### src/rtl/timer_sequencer_pkg.sv
// timer_seq_pkg: shared state encoding, mode encodings and default widths for the timer sequencer
package timer_seq_pkg;

    typedef enum logic [1:0] {
        IDLE = 2'd0,
        RUN  = 2'd1,
        DONE = 2'd2
    } state_t;

    localparam logic MODE_ONESHOT  = 1'b0;
    localparam logic MODE_PERIODIC = 1'b1;

    localparam int DEF_WIDTH      = 8;
    localparam int DEF_PRESCALE_W = 4;

endpackage

### src/rtl/timer_sequencer_count_core.sv
// count_core: WIDTH-bit up counter with synchronous clear that overrides enable
module count_core #(
    parameter int WIDTH = 8
) (
    input  logic             clk,
    input  logic             reset,
    input  logic             clr,
    input  logic             en,
    output logic [WIDTH-1:0] q
);

    // clear wins over increment; wraps modulo 2^WIDTH
    always_ff @(posedge clk) begin
        if (reset)   q <= '0;
        else if (clr) q <= '0;
        else if (en)  q <= q + 1'b1;
    end

endmodule

### src/rtl/timer_sequencer.sv
// timer_sequencer: prescaled one-shot/periodic timer FSM with registered status outputs
module timer_sequencer
    import timer_seq_pkg::*;
#(
    parameter int WIDTH      = DEF_WIDTH,
    parameter int PRESCALE_W = DEF_PRESCALE_W
) (
    input  logic                  clk,
    input  logic                  reset,
    input  logic                  start,
    input  logic                  stop,
    input  logic                  mode,
    input  logic [WIDTH-1:0]      load_val,
    input  logic [PRESCALE_W-1:0] prescale,
    output logic [WIDTH-1:0]      o_count,
    output logic                  busy,
    output logic                  done,
    output logic                  tick
);

    state_t                r_state;
    state_t                w_state_nxt;
    logic [WIDTH-1:0]      r_term;
    logic [PRESCALE_W-1:0] r_p;
    logic [PRESCALE_W-1:0] r_presc;
    logic                  r_mode;
    logic                  r_busy;
    logic                  r_done;
    logic                  r_tick;
    logic                  w_start_acc;
    logic                  w_count_en;
    logic                  w_term;
    logic                  w_clr;
    logic                  w_en;
    logic                  w_busy_nxt;
    logic                  w_done_nxt;
    logic                  w_tick_nxt;

    assign w_start_acc = start & ~stop;
    assign w_count_en  = (r_state == RUN) && (r_presc == r_p);
    assign w_term      = w_count_en && (o_count == r_term);
    assign w_clr       = w_start_acc | (w_term & ~stop);
    assign w_en        = w_count_en & ~stop & ~w_term;

    count_core #(.WIDTH(WIDTH)) u_count (
        .clk   (clk),
        .reset (reset),
        .clr   (w_clr),
        .en    (w_en),
        .q     (o_count)
    );

    // state and registered status outputs
    always_ff @(posedge clk) begin
        if (reset) begin
            r_state <= IDLE;
            r_busy  <= 1'b0;
            r_done  <= 1'b0;
            r_tick  <= 1'b0;
        end else begin
            r_state <= w_state_nxt;
            r_busy  <= w_busy_nxt;
            r_done  <= w_done_nxt;
            r_tick  <= w_tick_nxt;
        end
    end

    // stop beats start, start beats the terminal event, terminal picks RUN or DONE by mode
    always_comb begin
        w_state_nxt = stop        ? IDLE :
                      w_start_acc ? RUN  :
                      w_term      ? ((r_mode == MODE_PERIODIC) ? RUN : DONE) :
                      r_state;
    end

    // status outputs precomputed from the next state so they come straight off flops
    always_comb begin
        w_busy_nxt = (w_state_nxt == RUN);
        w_done_nxt = (w_state_nxt == DONE);
        w_tick_nxt = w_term & ~stop;
    end

    // run parameters latched on an accepted start; prescaler wraps at p_q while running
    always_ff @(posedge clk) begin
        if (reset) begin
            r_term  <= '0;
            r_p     <= '0;
            r_mode  <= MODE_ONESHOT;
            r_presc <= '0;
        end else begin
            if (w_start_acc) begin
                r_term <= load_val;
                r_p    <= prescale;
                r_mode <= mode;
            end
            if (stop || w_start_acc || r_state != RUN) r_presc <= '0;
            else                                        r_presc <= (r_presc == r_p) ? '0 : r_presc + 1'b1;
        end
    end

    assign busy = r_busy;
    assign done = r_done;
    assign tick = r_tick;

endmodule

### config.mk
export PLATFORM = asap7
export DESIGN_NAME = timer_sequencer
export DESIGN_NICKNAME = d
export VERILOG_FILES = /design/src/rtl/timer_sequencer_pkg.sv /design/src/rtl/timer_sequencer_count_core.sv /design/src/rtl/timer_sequencer.sv
export SDC_FILE = /design/constraint.sdc
export NUM_CORES = 1
export LEC_CHECK = 0
export BUFFER_PORTS_ARGS = -buffer_cell BUFx2_ASAP7_75t_R
export CAP_MARGIN = 15
export CORE_MARGIN = 3
export CORE_UTILIZATION = 51
export CORNER = BC
export CTS_CLUSTER_SIZE = 40
export DETAILED_ROUTE_END_ITERATION = 10
export PLACE_DENSITY = 0.77
export SLEW_MARGIN = 20
export SYNTH_ARGS = -nofsm -noshare
export SYNTH_HDL_FRONTEND = slang
export SYNTH_SLANG_ARGS = --single-unit
### constraint.sdc
# times in ps, capacitances in fF
create_clock -name clk -period 180 [get_ports clk]
set_input_delay 0 -clock clk [delete_from_list [all_inputs] [get_ports clk]]
set_output_delay 0 -clock clk [all_outputs]
set_load 2 [all_outputs]
## Word-level counts from Yosys, hierarchy flattened

Index checks and enable logic that the tools add are counted.

| operators by class | value |
|---|---|
| muxes and demuxes | 4 |
| bitwise gates (word level) | 7 |
| reductions and logical operators | 6 |
| equal/unequal tests | 6 |
| add/subtract/negate cells | 2 |

Operator list:

| operator | number |
|---|---|
| adder 8 x 1 -> 8 bit, second input constant | 1 |
| equality test 8 bit | 1 |
| two-way mux 2 bit | 4 |
| adder 4 x 1 -> 4 bit, second input constant | 1 |
| AND 1 bit | 4 |
| equality test 2 x 1 -> 1 bit, second input constant | 2 |
| equality test 4 bit | 1 |
| OR reduction 3 bit | 1 |
| equality test 2 bit, second input constant | 1 |
| logical AND 1 bit | 2 |
| logical OR 1 bit | 2 |
| != test 2 x 1 -> 1 bit, second input constant | 1 |
| inverter 1 bit | 2 |
| OR reduction 2 bit | 1 |
| bitwise OR 1 bit | 1 |

| word-level totals | value |
|---|---|
| output and inout bits | 11 |
| bits of input ports | 17 |
| logic and storage cells | 34 |
| register bits after elaboration | 30 |

## Longest topological paths before layout

Gate-level depths: netlist (run 1).

| depth | value |
|---|---|
| word-level depth | 7 |
| gate-level depth with buffers | 6 |
| mapped depth without buffers | 5 |

## Cells and area by module

Synthesis (run 1) repeated with hierarchy kept, for this count alone.

| second synthesis, totals | value |
|---|---|
| cell total of the unflattened synthesis | 143 |
| area total of the unflattened synthesis | 20.456 sq um |

By module, submodules not included:

| module | area each (sq um) | sequential area each (sq um) | cells an instance | times used |
|---|---|---|---|---|
| timer_sequencer | 15.251 | 6.415 | 102 | 1 |
| count_core | 5.205 | 2.333 | 41 | 1 |

## Worst setup path before layout (run 1)

No wires, ideal clock.

| timing | value |
|---|---|
| path kind | reg-to-reg |
| start point | register r_presc[0] |
| end point | register u_count.q[2] |
| library setup time | 10.1 ps |
| stages on the path, launching flop included | 7 |
| clock period less this slack | 194.5 ps |
| data required time | 169.9 ps |
| path buffers | 1 |
| path slack | -14.5 ps |
| data arrival time | 184.4 ps |
| cell sequence | DFFHQNx1 -> BUFx6f -> XOR2x1 -> OR4x2 -> OR4x1 -> AND3x2 -> OA211x2 |

| on the way | value |
|---|---|
| longest elaborated chain between the ends | 6 |
| elaborated cells on any way between the ends | 9 |
| those cells by class | eq/ne: 1; bitwise: 5; reduce/logical: 3 |

Ends and longest elaborated chain:

| what | line | text |
|---|---|---|
| start: declaration | timer_sequencer.sv:25 | `logic [PRESCALE_W-1:0] r_presc;` |
| start signal: assignment | timer_sequencer.sv:97 | `else r_presc <= (r_presc == r_p) ? '0 : r_presc + 1'b1;` |
| equality test 4 bit * | timer_sequencer.sv:40 | `assign w_count_en = (r_state == RUN) && (r_presc == r_p);` |
| logical AND 1 bit * | timer_sequencer.sv:40 |  |
| logical AND 1 bit | timer_sequencer.sv:41 | `assign w_term = w_count_en && (o_count == r_term);` |
| AND 1 bit | timer_sequencer.sv:42 | `assign w_clr = w_start_acc \| (w_term & ~stop);` |
| bitwise OR 1 bit | timer_sequencer.sv:42 |  |
| OR reduction 2 bit (no line) | -- |  |
| end signal: assignment | timer_sequencer_count_core.sv:16 | `else if (en) q <= q + 1'b1;` |
| end: declaration | timer_sequencer_count_core.sv:9 | `output logic [WIDTH-1:0] q` |

Mark *: on every way between the ends. The rest lies on a longest branch, timed or not.
A chain may end at the register's enable or synchronous reset.

## Worst setup path in the final report (run 1)

| timing | value |
|---|---|
| start point | register u_count.q[4] |
| end point | register u_count.q[5] |

| on the way | value |
|---|---|
| longest elaborated chain between the ends | 5 |
| elaborated cells on any way between the ends | 8 |
| those cells by class | add/sub: 1; eq/ne: 1; bitwise: 4; reduce/logical: 2 |

Ends and longest elaborated chain:

| what | line |
|---|---|
| equality test 8 bit | timer_sequencer.sv:41 |
| logical AND 1 bit | timer_sequencer.sv:41 |
| AND 1 bit | timer_sequencer.sv:42 |
| bitwise OR 1 bit | timer_sequencer.sv:42 |
| OR reduction 2 bit (no line) | -- |

Parallel ways exist; a longest one is shown, timed or not.

==> results of run 1 <==
[registers in the layout, indices dropped and copies added (netlist names)]
register,cells
done,1
u_count.q,8
r_term,8
r_presc,4
tick,1
r_p,4
busy,1
r_mode,1
r_state,2
[placed cells by master (no fill, tap or decap), drive strengths merged]
cell / instances
NAND2: 16
OR4: 8
AND5: 1
NOR2: 4
BUF: 101
OA21: 2
OR5: 1
AO21: 2
XNOR2: 14
INV: 15
OR2: 4
OAI21: 6
AO211: 1
OR3: 4
AOI21: 2
AND3: 5
DFFHQN: 30
AND2: 6
AND4: 3
OA211: 16
AOI211: 1
XOR2: 14
[tightest hold or removal path, cell delays in order]
cell	delay, ps
BUFx2	10
BUFx2	12
BUFx2	12
OA211x2	21
[power groups by stage]
stage          clock network, mW  logic [mW]  registers, mW
2_1_floorplan                  0      0.0709          0.279
3_3_place_gp                   0       0.103          0.278
3_5_place_dp                   0       0.104          0.278
4_1_cts                    0.185       0.121          0.268
5_1_grt                    0.192       0.126          0.269
6_report                   0.186       0.122          0.268
[path summary, 6_finish.rpt]
check | startpoint | end | slack (ps) | cells after the start
max | u_count.q[4]$_SDFFE_PP0P_ | u_count.q[5]$_SDFFE_PP0P_ | -7 | 5
min | prescale[2] | r_p[2]$_SDFFE_PP0P_ | 4 | 4
max reg2reg | u_count.q[4]$_SDFFE_PP0P_ | u_count.q[5]$_SDFFE_PP0P_ | -7 | 5
min reg2reg | r_state[1]$_SDFF_PP0_ | r_state[1]$_SDFF_PP0_ | 50 | 2
[layout make-up]
type | count | share of cell area
multi-input cells | 110 | 0.407
flip-flops and latches | 30 | 0.277
repair buffers | 93 | 0.229
well taps | 46 | 0.0421
clock buffers | 8 | 0.0247
inverters | 15 | 0.0206
[per-layer routing]
| metal | track usage | vias to the layer above |
|---|---|---|
| M1 | - | 733 |
| M2 | 0.0728 | 947 |
| M3 | 0.0824 | 85 |
| M4 | 0.0243 | 23 |
| M5 | 0.0173 | 0 |
| M6 | 0 | 0 |
| M7 | 0 | - |
[cells in the mapped netlist, drive strengths merged (3+ instances only)]
library cell	instances	area share
NOR2	4	0.015
AND3	5	0.020
INV	15	0.029
NAND2	16	0.061
OA211	16	0.081
OR4	8	0.037
AND2	6	0.023
OAI21	6	0.030
OR2	4	0.015
AND4	3	0.013
XNOR2	14	0.098
DFFHQN	30	0.38
BUF	8	0.029
OR3	4	0.015
XOR2	14	0.098
[repair_timing]
| action | in CTS | in global routing |
|---|---|---|
| endpoints found under the hold margin | 21 | 0 |
| setup buffers | 1 | 0 |
| resized for setup | 0 | 0 |
| hold buffers | 34 | 0 |
| endpoints found under the setup margin | 6 | 10 |
| pin swaps | 5 | 5 |
[kinds of logic (layout without fill, tap and decap cells)]
logic type	Yosys count	count (layout)	synth area share
DFF	30	30	0.380
AOI/OAI and AO/OA	30	30	0.156
buffers and inverters	23	116	0.0577
and+or+nand+nor	52	52	0.210
xor gates and xnor gates	28	28	0.196
[stage by stage]
step / util / hold WS [ps] / std cells / setup WS (ps)
after floorplan: - / -3.67 / 163 / -14.4
after global placement: 0.691 / 17.0 / 259 / -2.81
after detailed placement: 0.691 / 17.7 / 259 / -5.52
after CTS: 0.772 / 3.41 / 302 / -6.12
after global routing: 0.772 / 2.48 / 302 / -9.85
final: 0.772 / 3.60 / 302 / -7.30
==> flow_metrics.tcl, run 1 <==
set metrics [dict create \
    rsz0062_at_grt "yes" \
    hp-class "primary input to flip-flop" \
    maxCapViolCount 0 \
    clockPowerShare 0.323 \
    p_int_uw 431 \
    yosysSeqAreaShare 0.380 \
    vdd_drop_max_uv 5550 \
    syn_area_sq_um 23.0 \
    syn_to_final_growth_pct 38.5 \
    ys_seq_elements 30 \
    outcome "complete, but fails checks" \
    tritoncts "built" \
    gp_congestion 0.504 \
    root_buffer "BUFx2" \
    dp_hpwl_um 390 \
    finalWirelength_um 529 \
    p_sw_frac 0.252 \
    num_vias 1788 \
    stdcell_area_sq_um 31.8 \
    fillers 182 \
    finalHoldViolCount 0 \
    first_global_vias 1793 \
    syn_inst 163 \
    cts.sink_count 30 \
    crit_type "flip-flop to flip-flop" \
    die_w_um 12.7 \
    placed_area_sq_um 28.5 \
    io_buffers 27 \
    drc 0 \
    p_leak_nw 22.8 \
    initial_core_util 0.557 \
    viasPerCell 5.92 \
    cp_slowest_cell "DFFHQNx1" \
    clk_pin_slew_ps 23 \
    dieArea_sq_um 162 \
    grt_max_degree 27 \
    fin_crit_sh 1.04 \
    syn_avg_cell_area_sq_um 0.141 \
    slew_violations 0 \
    cts.path.max_buffers 2 \
    endpoint_kind "flip-flop" \
    cts_buffers 5 \
    crit_path_start_kind "flip-flop" \
    violations "setup timing" \
    tightest_slew_ps 64.8 \
    dr.pass1.iters 2 \
    synthArstFlopShare 0 \
    timing.final.ws_setup_ps -7.30 \
    yosys_warnings 1 \
    top_level_ports 28 \
    arrival_ps 217 \
    ys_types 27 \
    drive_above_1_share 0.652 \
    combinationalPowerShare 0.211 \
    m4_length_um 56 \
    maxSlewHeadroom 0.797 \
    grt_use_total 0.0403 \
    critPathMaxFanout 6 \
    m2Wirelength_um 183 \
    grt_pass1_wl_um 842 \
    fin_nets 272 \
    critPathMaxStageDelay_ps 49 \
    final_antenna_net_count 0 \
    die_y_um 12.7 \
    finalSetupTns_ps -22.1 \
    overflow 0 \
    num_antenna_cells 0 \
    p_seq_frac 0.466 \
    cp_top_family "flip-flops" \
    crit_chain "XNOR2x2, AND4x2, AO211x2, XNOR2x2, AND2x2" \
    period_minus_slack_ps 187 \
    core_area_sq_um 41.2 \
    p_total_uw 576 \
    synth-main-ff-cell "DFFHQNx1" \
    p_sw_uw 145 \
    routedWlPerCell_um 1.75 \
    cpMostUsedCell "XNOR2x2" \
    setup_viol 8 \
    max_freq_mhz 5340 \
    m3_length_um 262 \
    ff_latch_area_sq_um 8.81 \
    synth_nets 180 \
    ctsHtreeMaxLevel 2 \
    required_ps 210 \
    row_count 23 \
    insertion_delay_ps 38 \
    power.density_nw_per_um2 18100 \
    crit_buf_inv 0 \
    clock_skew_ps 3.56 \
    top_layer_used "M5" \
    dr.first_iter.drc_count 56 \
    multi_input_area_sq_um 12.9 \
]
No activity file was read; power rests on OpenSTA's default activity.
==> run 2, diff against run 1 <==
--- a/config.mk
+++ b/config.mk
@@ -8,11 +8,10 @@
 export BUFFER_PORTS_ARGS = -buffer_cell BUFx2_ASAP7_75t_R
 export CAP_MARGIN = 15
 export CORE_MARGIN = 3
-export CORE_UTILIZATION = 51
+export CORE_UTILIZATION = 40
 export CORNER = BC
 export CTS_CLUSTER_SIZE = 40
 export DETAILED_ROUTE_END_ITERATION = 10
-export PLACE_DENSITY = 0.77
 export SLEW_MARGIN = 20
 export SYNTH_ARGS = -nofsm -noshare
 export SYNTH_HDL_FRONTEND = slang
==> run 2 against run 1 <==
The flow still finishes with violations (setup timing). Setup slack worse by 0.29 ps. Hold slack improved by 1.1 ps. Die area up 14%. Highest routed layer unchanged. Global-route usage shrank 0.52 points. Sequential cell count unchanged. Clock skew down 0.67 ps. Sequential share of layout area shrank 0.13 points. Clock power decreased by 23%.
==> flow_metrics.tcl, run 2 (synthesized netlist as in run 1, its figures left out) <==
set metrics [dict create \
    outcome "complete, but fails checks" \
    violations "setup timing" \
    stdcell_count 310 \
    io_buffers 27 \
    clockPowerShare 0.268 \
    finalWirelength_um 498 \
    gp_congestion 0.508 \
    first_global_vias 1757 \
    tightest_slew_ps 64.3 \
    dieArea_sq_um 184 \
    top_level_ports 28 \
    endpoint_kind "flip-flop" \
    cts.sink_count 30 \
    maxSlewHeadroom 0.799 \
    rsz0062_at_grt "yes" \
    p_sw_frac 0.260 \
    maxCapViolCount 0 \
    cts_buffers 5 \
    clock_skew_ps 2.89 \
    critPathMaxStageDelay_ps 46 \
    routedWlPerCell_um 1.61 \
    grt_use_total 0.0351 \
    m2Wirelength_um 182 \
    required_ps 209 \
    critPathMaxFanout 6 \
    ff_latch_area_sq_um 8.81 \
    p_leak_nw 22.8 \
    viasPerCell 5.53 \
    m4_length_um 57 \
    insertion_delay_ps 37 \
    dp_hpwl_um 392 \
    row_count 27 \
    grt_pass1_wl_um 814 \
    combinationalPowerShare 0.229 \
    initial_core_util 0.420 \
    timing.final.ws_setup_ps -7.59 \
    crit_chain "XOR2x2, OR4x2, BUFx6f, AO211x2, XNOR2x2, AND2x2" \
    vdd_drop_max_uv 3100 \
    reg.largest.list "r_term x8, u_count.q x8" \
    multi_input_area_sq_um 12.9 \
    fillers 291 \
    syn_to_final_growth_pct 39.1 \
    cts_resized 0 \
    clk_pin_slew_ps 21 \
    p_sw_uw 138 \
    dr.pass1.iters 2 \
    cts.path.max_buffers 2 \
    drive_above_1_share 0.652 \
    tritoncts "built" \
    setup_viol 7 \
    fin_crit_sh 1.04 \
    crit_path_start_kind "flip-flop" \
    num_antenna_cells 0 \
    max_freq_mhz 5330 \
    grt_max_degree 27 \
    cp_slowest_cell "DFFHQNx2" \
    crit_type "flip-flop to flip-flop" \
    core_area_sq_um 54.7 \
    final_antenna_net_count 0 \
    placed_cells 267 \
    fin_nets 273 \
    finalHoldViolCount 0 \
    overflow 0 \
    p_seq_frac 0.503 \
    m3_length_um 241 \
    die_y_um 13.6 \
    power.density_nw_per_um2 16700 \
    num_vias 1714 \
    ctsHtreeMaxLevel 2 \
    final_cell_mix "BUFx2, BUFx3, DFFHQNx1" \
    arrival_ps 217 \
    p_int_uw 395 \
    drc 0 \
    period_minus_slack_ps 188 \
    finalSetupTns_ps -27.6 \
    hp-class "primary input to flip-flop" \
    pre_cts_slack_ps -7.14 \
    dr.first_iter.drc_count 46 \
    final_common_cell "BUFx2" \
    root_buffer "BUFx2" \
    slew_violations 0 \
    die_w_um 13.6 \
    holdWs_ps 4.70 \
]
==> run 2: path summary, 6_finish.rpt <==
check                         from                         to  slack (ps)  cells after the start
max reg2reg  r_presc[1]$_SDFF_PP0_  u_count.q[5]$_SDFFE_PP0P_          -8                      6
max          r_presc[1]$_SDFF_PP0_  u_count.q[5]$_SDFFE_PP0P_          -8                      6
min                    load_val[4]     r_term[4]$_SDFFE_PP0P_           5                      4
min reg2reg  r_state[1]$_SDFF_PP0_      r_state[1]$_SDFF_PP0_          48                      2
==> run 2: power by group through the flow <==
stage	clock network [mW]	logic [mW]	registers [mW]
final	0.143	0.122	0.268
after global routing	0.156	0.127	0.269
after CTS	0.146	0.122	0.268
after detailed placement	0	0.106	0.278
after global placement	0	0.105	0.278
after floorplan	0	0.0709	0.279
==> run 2: what timing repair did <==
action	in CTS	in global routing
gates cloned	0	0
setup buffers	2	0
hold buffers	34	0
setup endpoints to repair	9	10
hold endpoints to repair	22	0
pin swaps	4	5
==> run 2: area by class of cell <==
type / instances / area share
Clock buffer: 7 / 0.0173
Sequential cell: 30 / 0.275
Tap cell: 54 / 0.0492
Timing Repair Buffer: 94 / 0.233
Inverter: 15 / 0.0205
Multi-Input combinational cell: 110 / 0.405
==> run 2: worst max-delay path, delay by kind of cell (launching register included) <==
family,cells,cell delay [ps]
flip-flops,1,46
AND/OR/NAND/NOR,2,50
XOR/XNOR,2,43
AO/OA/AOI/OAI,1,23
buffers and inverters,1,16
==> run 2: layer usage <==
layer,up-vias,GRT usage,share of wire
M6,0,0,0
M4,23,0.0254,0.11
M3,58,0.0690,0.48
M2,900,0.0650,0.37
M7,-,0,0
M5,0,0.0119,0.032
M1,733,-,-
==> run 2: stage by stage <==
step	utilization	total power [mW]	instance area (sq um)
after floorplan	-	0.350	23.1
after global placement	0.526	0.383	28.8
after detailed placement	0.526	0.384	28.8
after CTS	0.585	0.536	32.0
after global routing	0.585	0.551	32.0
final	0.585	0.533	32.0
==> run 3, diff against run 2 <==
--- a/config.mk
+++ b/config.mk
@@ -7,6 +7,7 @@
 export LEC_CHECK = 0
 export BUFFER_PORTS_ARGS = -buffer_cell BUFx2_ASAP7_75t_R
 export CAP_MARGIN = 15
+export CORE_ASPECT_RATIO = 1.4
 export CORE_MARGIN = 3
 export CORE_UTILIZATION = 40
 export CORNER = BC
==> run 3 against run 2 <==
The run still ends with setup timing unresolved. Die area up 0.70%. Highest routed layer unchanged. Fmax grew 1.4%. Sequential share of layout area is 0.40 points lower. Combinational power is essentially flat. Hold slack gained 0.47 ps. Global-route usage down 0.32 points. Final cell count rose by 3.9%. Sequential power about the same. Clock power increased by 27%. Critical path type unchanged.
==> flow_metrics.tcl, run 3 (synthesized netlist as in run 1, its figures left out) <==
set metrics [dict create \
    vdd_drop_max_uv 4090 \
    fillers 301 \
    endpoint_kind "flip-flop" \
    tightest_slew_ps 70.7 \
    dp_hpwl_um 384 \
    maxCapViolCount 0 \
    grt_pass1_wl_um 760 \
    hp-start "load_val[5]" \
    viasPerCell 5.44 \
    clk_pin_slew_ps 22 \
    maxSlewHeadroom 0.779 \
    gp_congestion 0.498 \
    final_antenna_net_count 0 \
    first_global_vias 1750 \
    drc 0 \
    p_seq_frac 0.469 \
    arrival_ps 215 \
    syn_to_final_growth_pct 41.7 \
    slew_violations 0 \
    die_y_um 15.0 \
    dr.pass1.iters 2 \
    setup_viol 7 \
    hp-class "primary input to flip-flop" \
    finalSetupTns_ps -18.1 \
    required_ps 210 \
    finalWirelength_um 479 \
    reg.largest.list "r_term x8, u_count.q x8" \
    die_w_um 12.4 \
    r2r_start "r_presc[3]$_SDFF_PP0_" \
    finalHoldViolCount 0 \
    cts.path.max_buffers 2 \
    num_vias 1753 \
    grt_max_degree 29 \
    num_antenna_cells 0 \
    ctsHtreeMaxLevel 2 \
    violations "setup timing" \
    critPathMaxFanout 6 \
    top_level_ports 28 \
    dieArea_sq_um 186 \
    rsz0062_at_grt "yes" \
    cts_buffers 5 \
    p_int_uw 431 \
    io_buffers 27 \
    final_cell_mix "BUFx2, BUFx3, DFFHQNx1" \
    final_common_cell "BUFx2" \
    root_buffer "BUFx2" \
    outcome "complete, but fails checks" \
    power.density_nw_per_um2 17500 \
    combinationalPowerShare 0.211 \
    clockPowerShare 0.320 \
    clock_skew_ps 3.04 \
    placed_cells 278 \
    timing.final.ws_setup_ps -5.05 \
    p_leak_nw 23.1 \
    grt_use_total 0.0319 \
    drive_above_1_share 0.663 \
    dr.first_iter.drc_count 31 \
    p_total_uw 571 \
    routedWlPerCell_um 1.49 \
    holdWs_ps 5.17 \
    p_sw_uw 140 \
    stdcell_count 322 \
    postLayoutCoreUtil 0.592 \
    tritoncts "built" \
    core_area_sq_um 55.1 \
    cts.sink_count 30 \
    period_minus_slack_ps 185 \
    max_freq_mhz 5400 \
    insertion_delay_ps 37 \
    row_count 32 \
    fin_crit_sh 1.03 \
    crit_type "flip-flop to flip-flop" \
    fin_nets 274 \
    initial_core_util 0.418 \
    p_sw_frac 0.245 \
    overflow 0 \
    crit_start "r_presc[3]$_SDFF_PP0_" \
    crit_path_start_kind "flip-flop" \
]
[run 3: changes by cell type in the layout (fill, tap and decap cells not counted), sizes merged]
cell  before  now
BUF      101  103
[run 3: final timing paths]
kind                                    end  slack [ps]  cells past startpoint
hold / removal       r_term[5]$_SDFFE_PP0P_           5                      4
hold reg to reg       r_state[1]$_SDFF_PP0_          48                      2
setup / recovery  u_count.q[5]$_SDFFE_PP0P_          -5                      6
setup reg to reg  u_count.q[5]$_SDFFE_PP0P_          -5                      6
[run 3: power groups by stage]
stage                     Combinational, mW  Clock, mW  Sequential, mW
after floorplan                      0.0709          0           0.279
after global placement                0.104          0           0.278
after detailed placement              0.105          0           0.278
after CTS                             0.121      0.184           0.268
after global routing                  0.125      0.191           0.268
final                                 0.121      0.182           0.268
[run 3: cell type report]
class,instances,area [sq um],share of cell area
sequential,30,8.84,0.271
tap,64,1.87,0.0573
clock buffer,8,0.787,0.0242
inverter,15,0.656,0.0201
timing repair buffer,95,7.48,0.230
multi-input combinational,110,12.9,0.397
[run 3: repair_timing]
action | in CTS | in global routing
setup buffers | 2 | 0
hold buffers | 34 | 0
pin swaps | 1 | 0
endpoints found under the hold margin | 21 | 0
resized for setup | 1 | 1
setup endpoints to repair | 9 | 11
[run 3: layer usage]
metal	up-vias	GRT usage	routed length [um]	part of all wire
M5	0	0.0162	32	0.067
M3	74	0.0685	248	0.52
M1	738	-	-	-
M4	24	0.0169	36	0.075
M2	917	0.0531	162	0.34
M6	0	0	0	0
M7	-	0	0	0
[run 3: per-stage QoR]
step | worst slack (ps) | instance area (sq um)
2_1_floorplan | -14.4 | 23.1
3_3_place_gp | -10.3 | 29.1
3_5_place_dp | -10.3 | 29.1
4_1_cts | -4.03 | 32.6
5_1_grt | -7.09 | 32.6
6_report | -5.05 | 32.6
[run 3: critical path: stages, from the launching register on]
cell	delay [ps]
DFFHQNx1	44
XOR2x2	23
OR4x2	35
BUFx6f	16
AO211x2	22
XNOR2x2	23
AND2x2	14
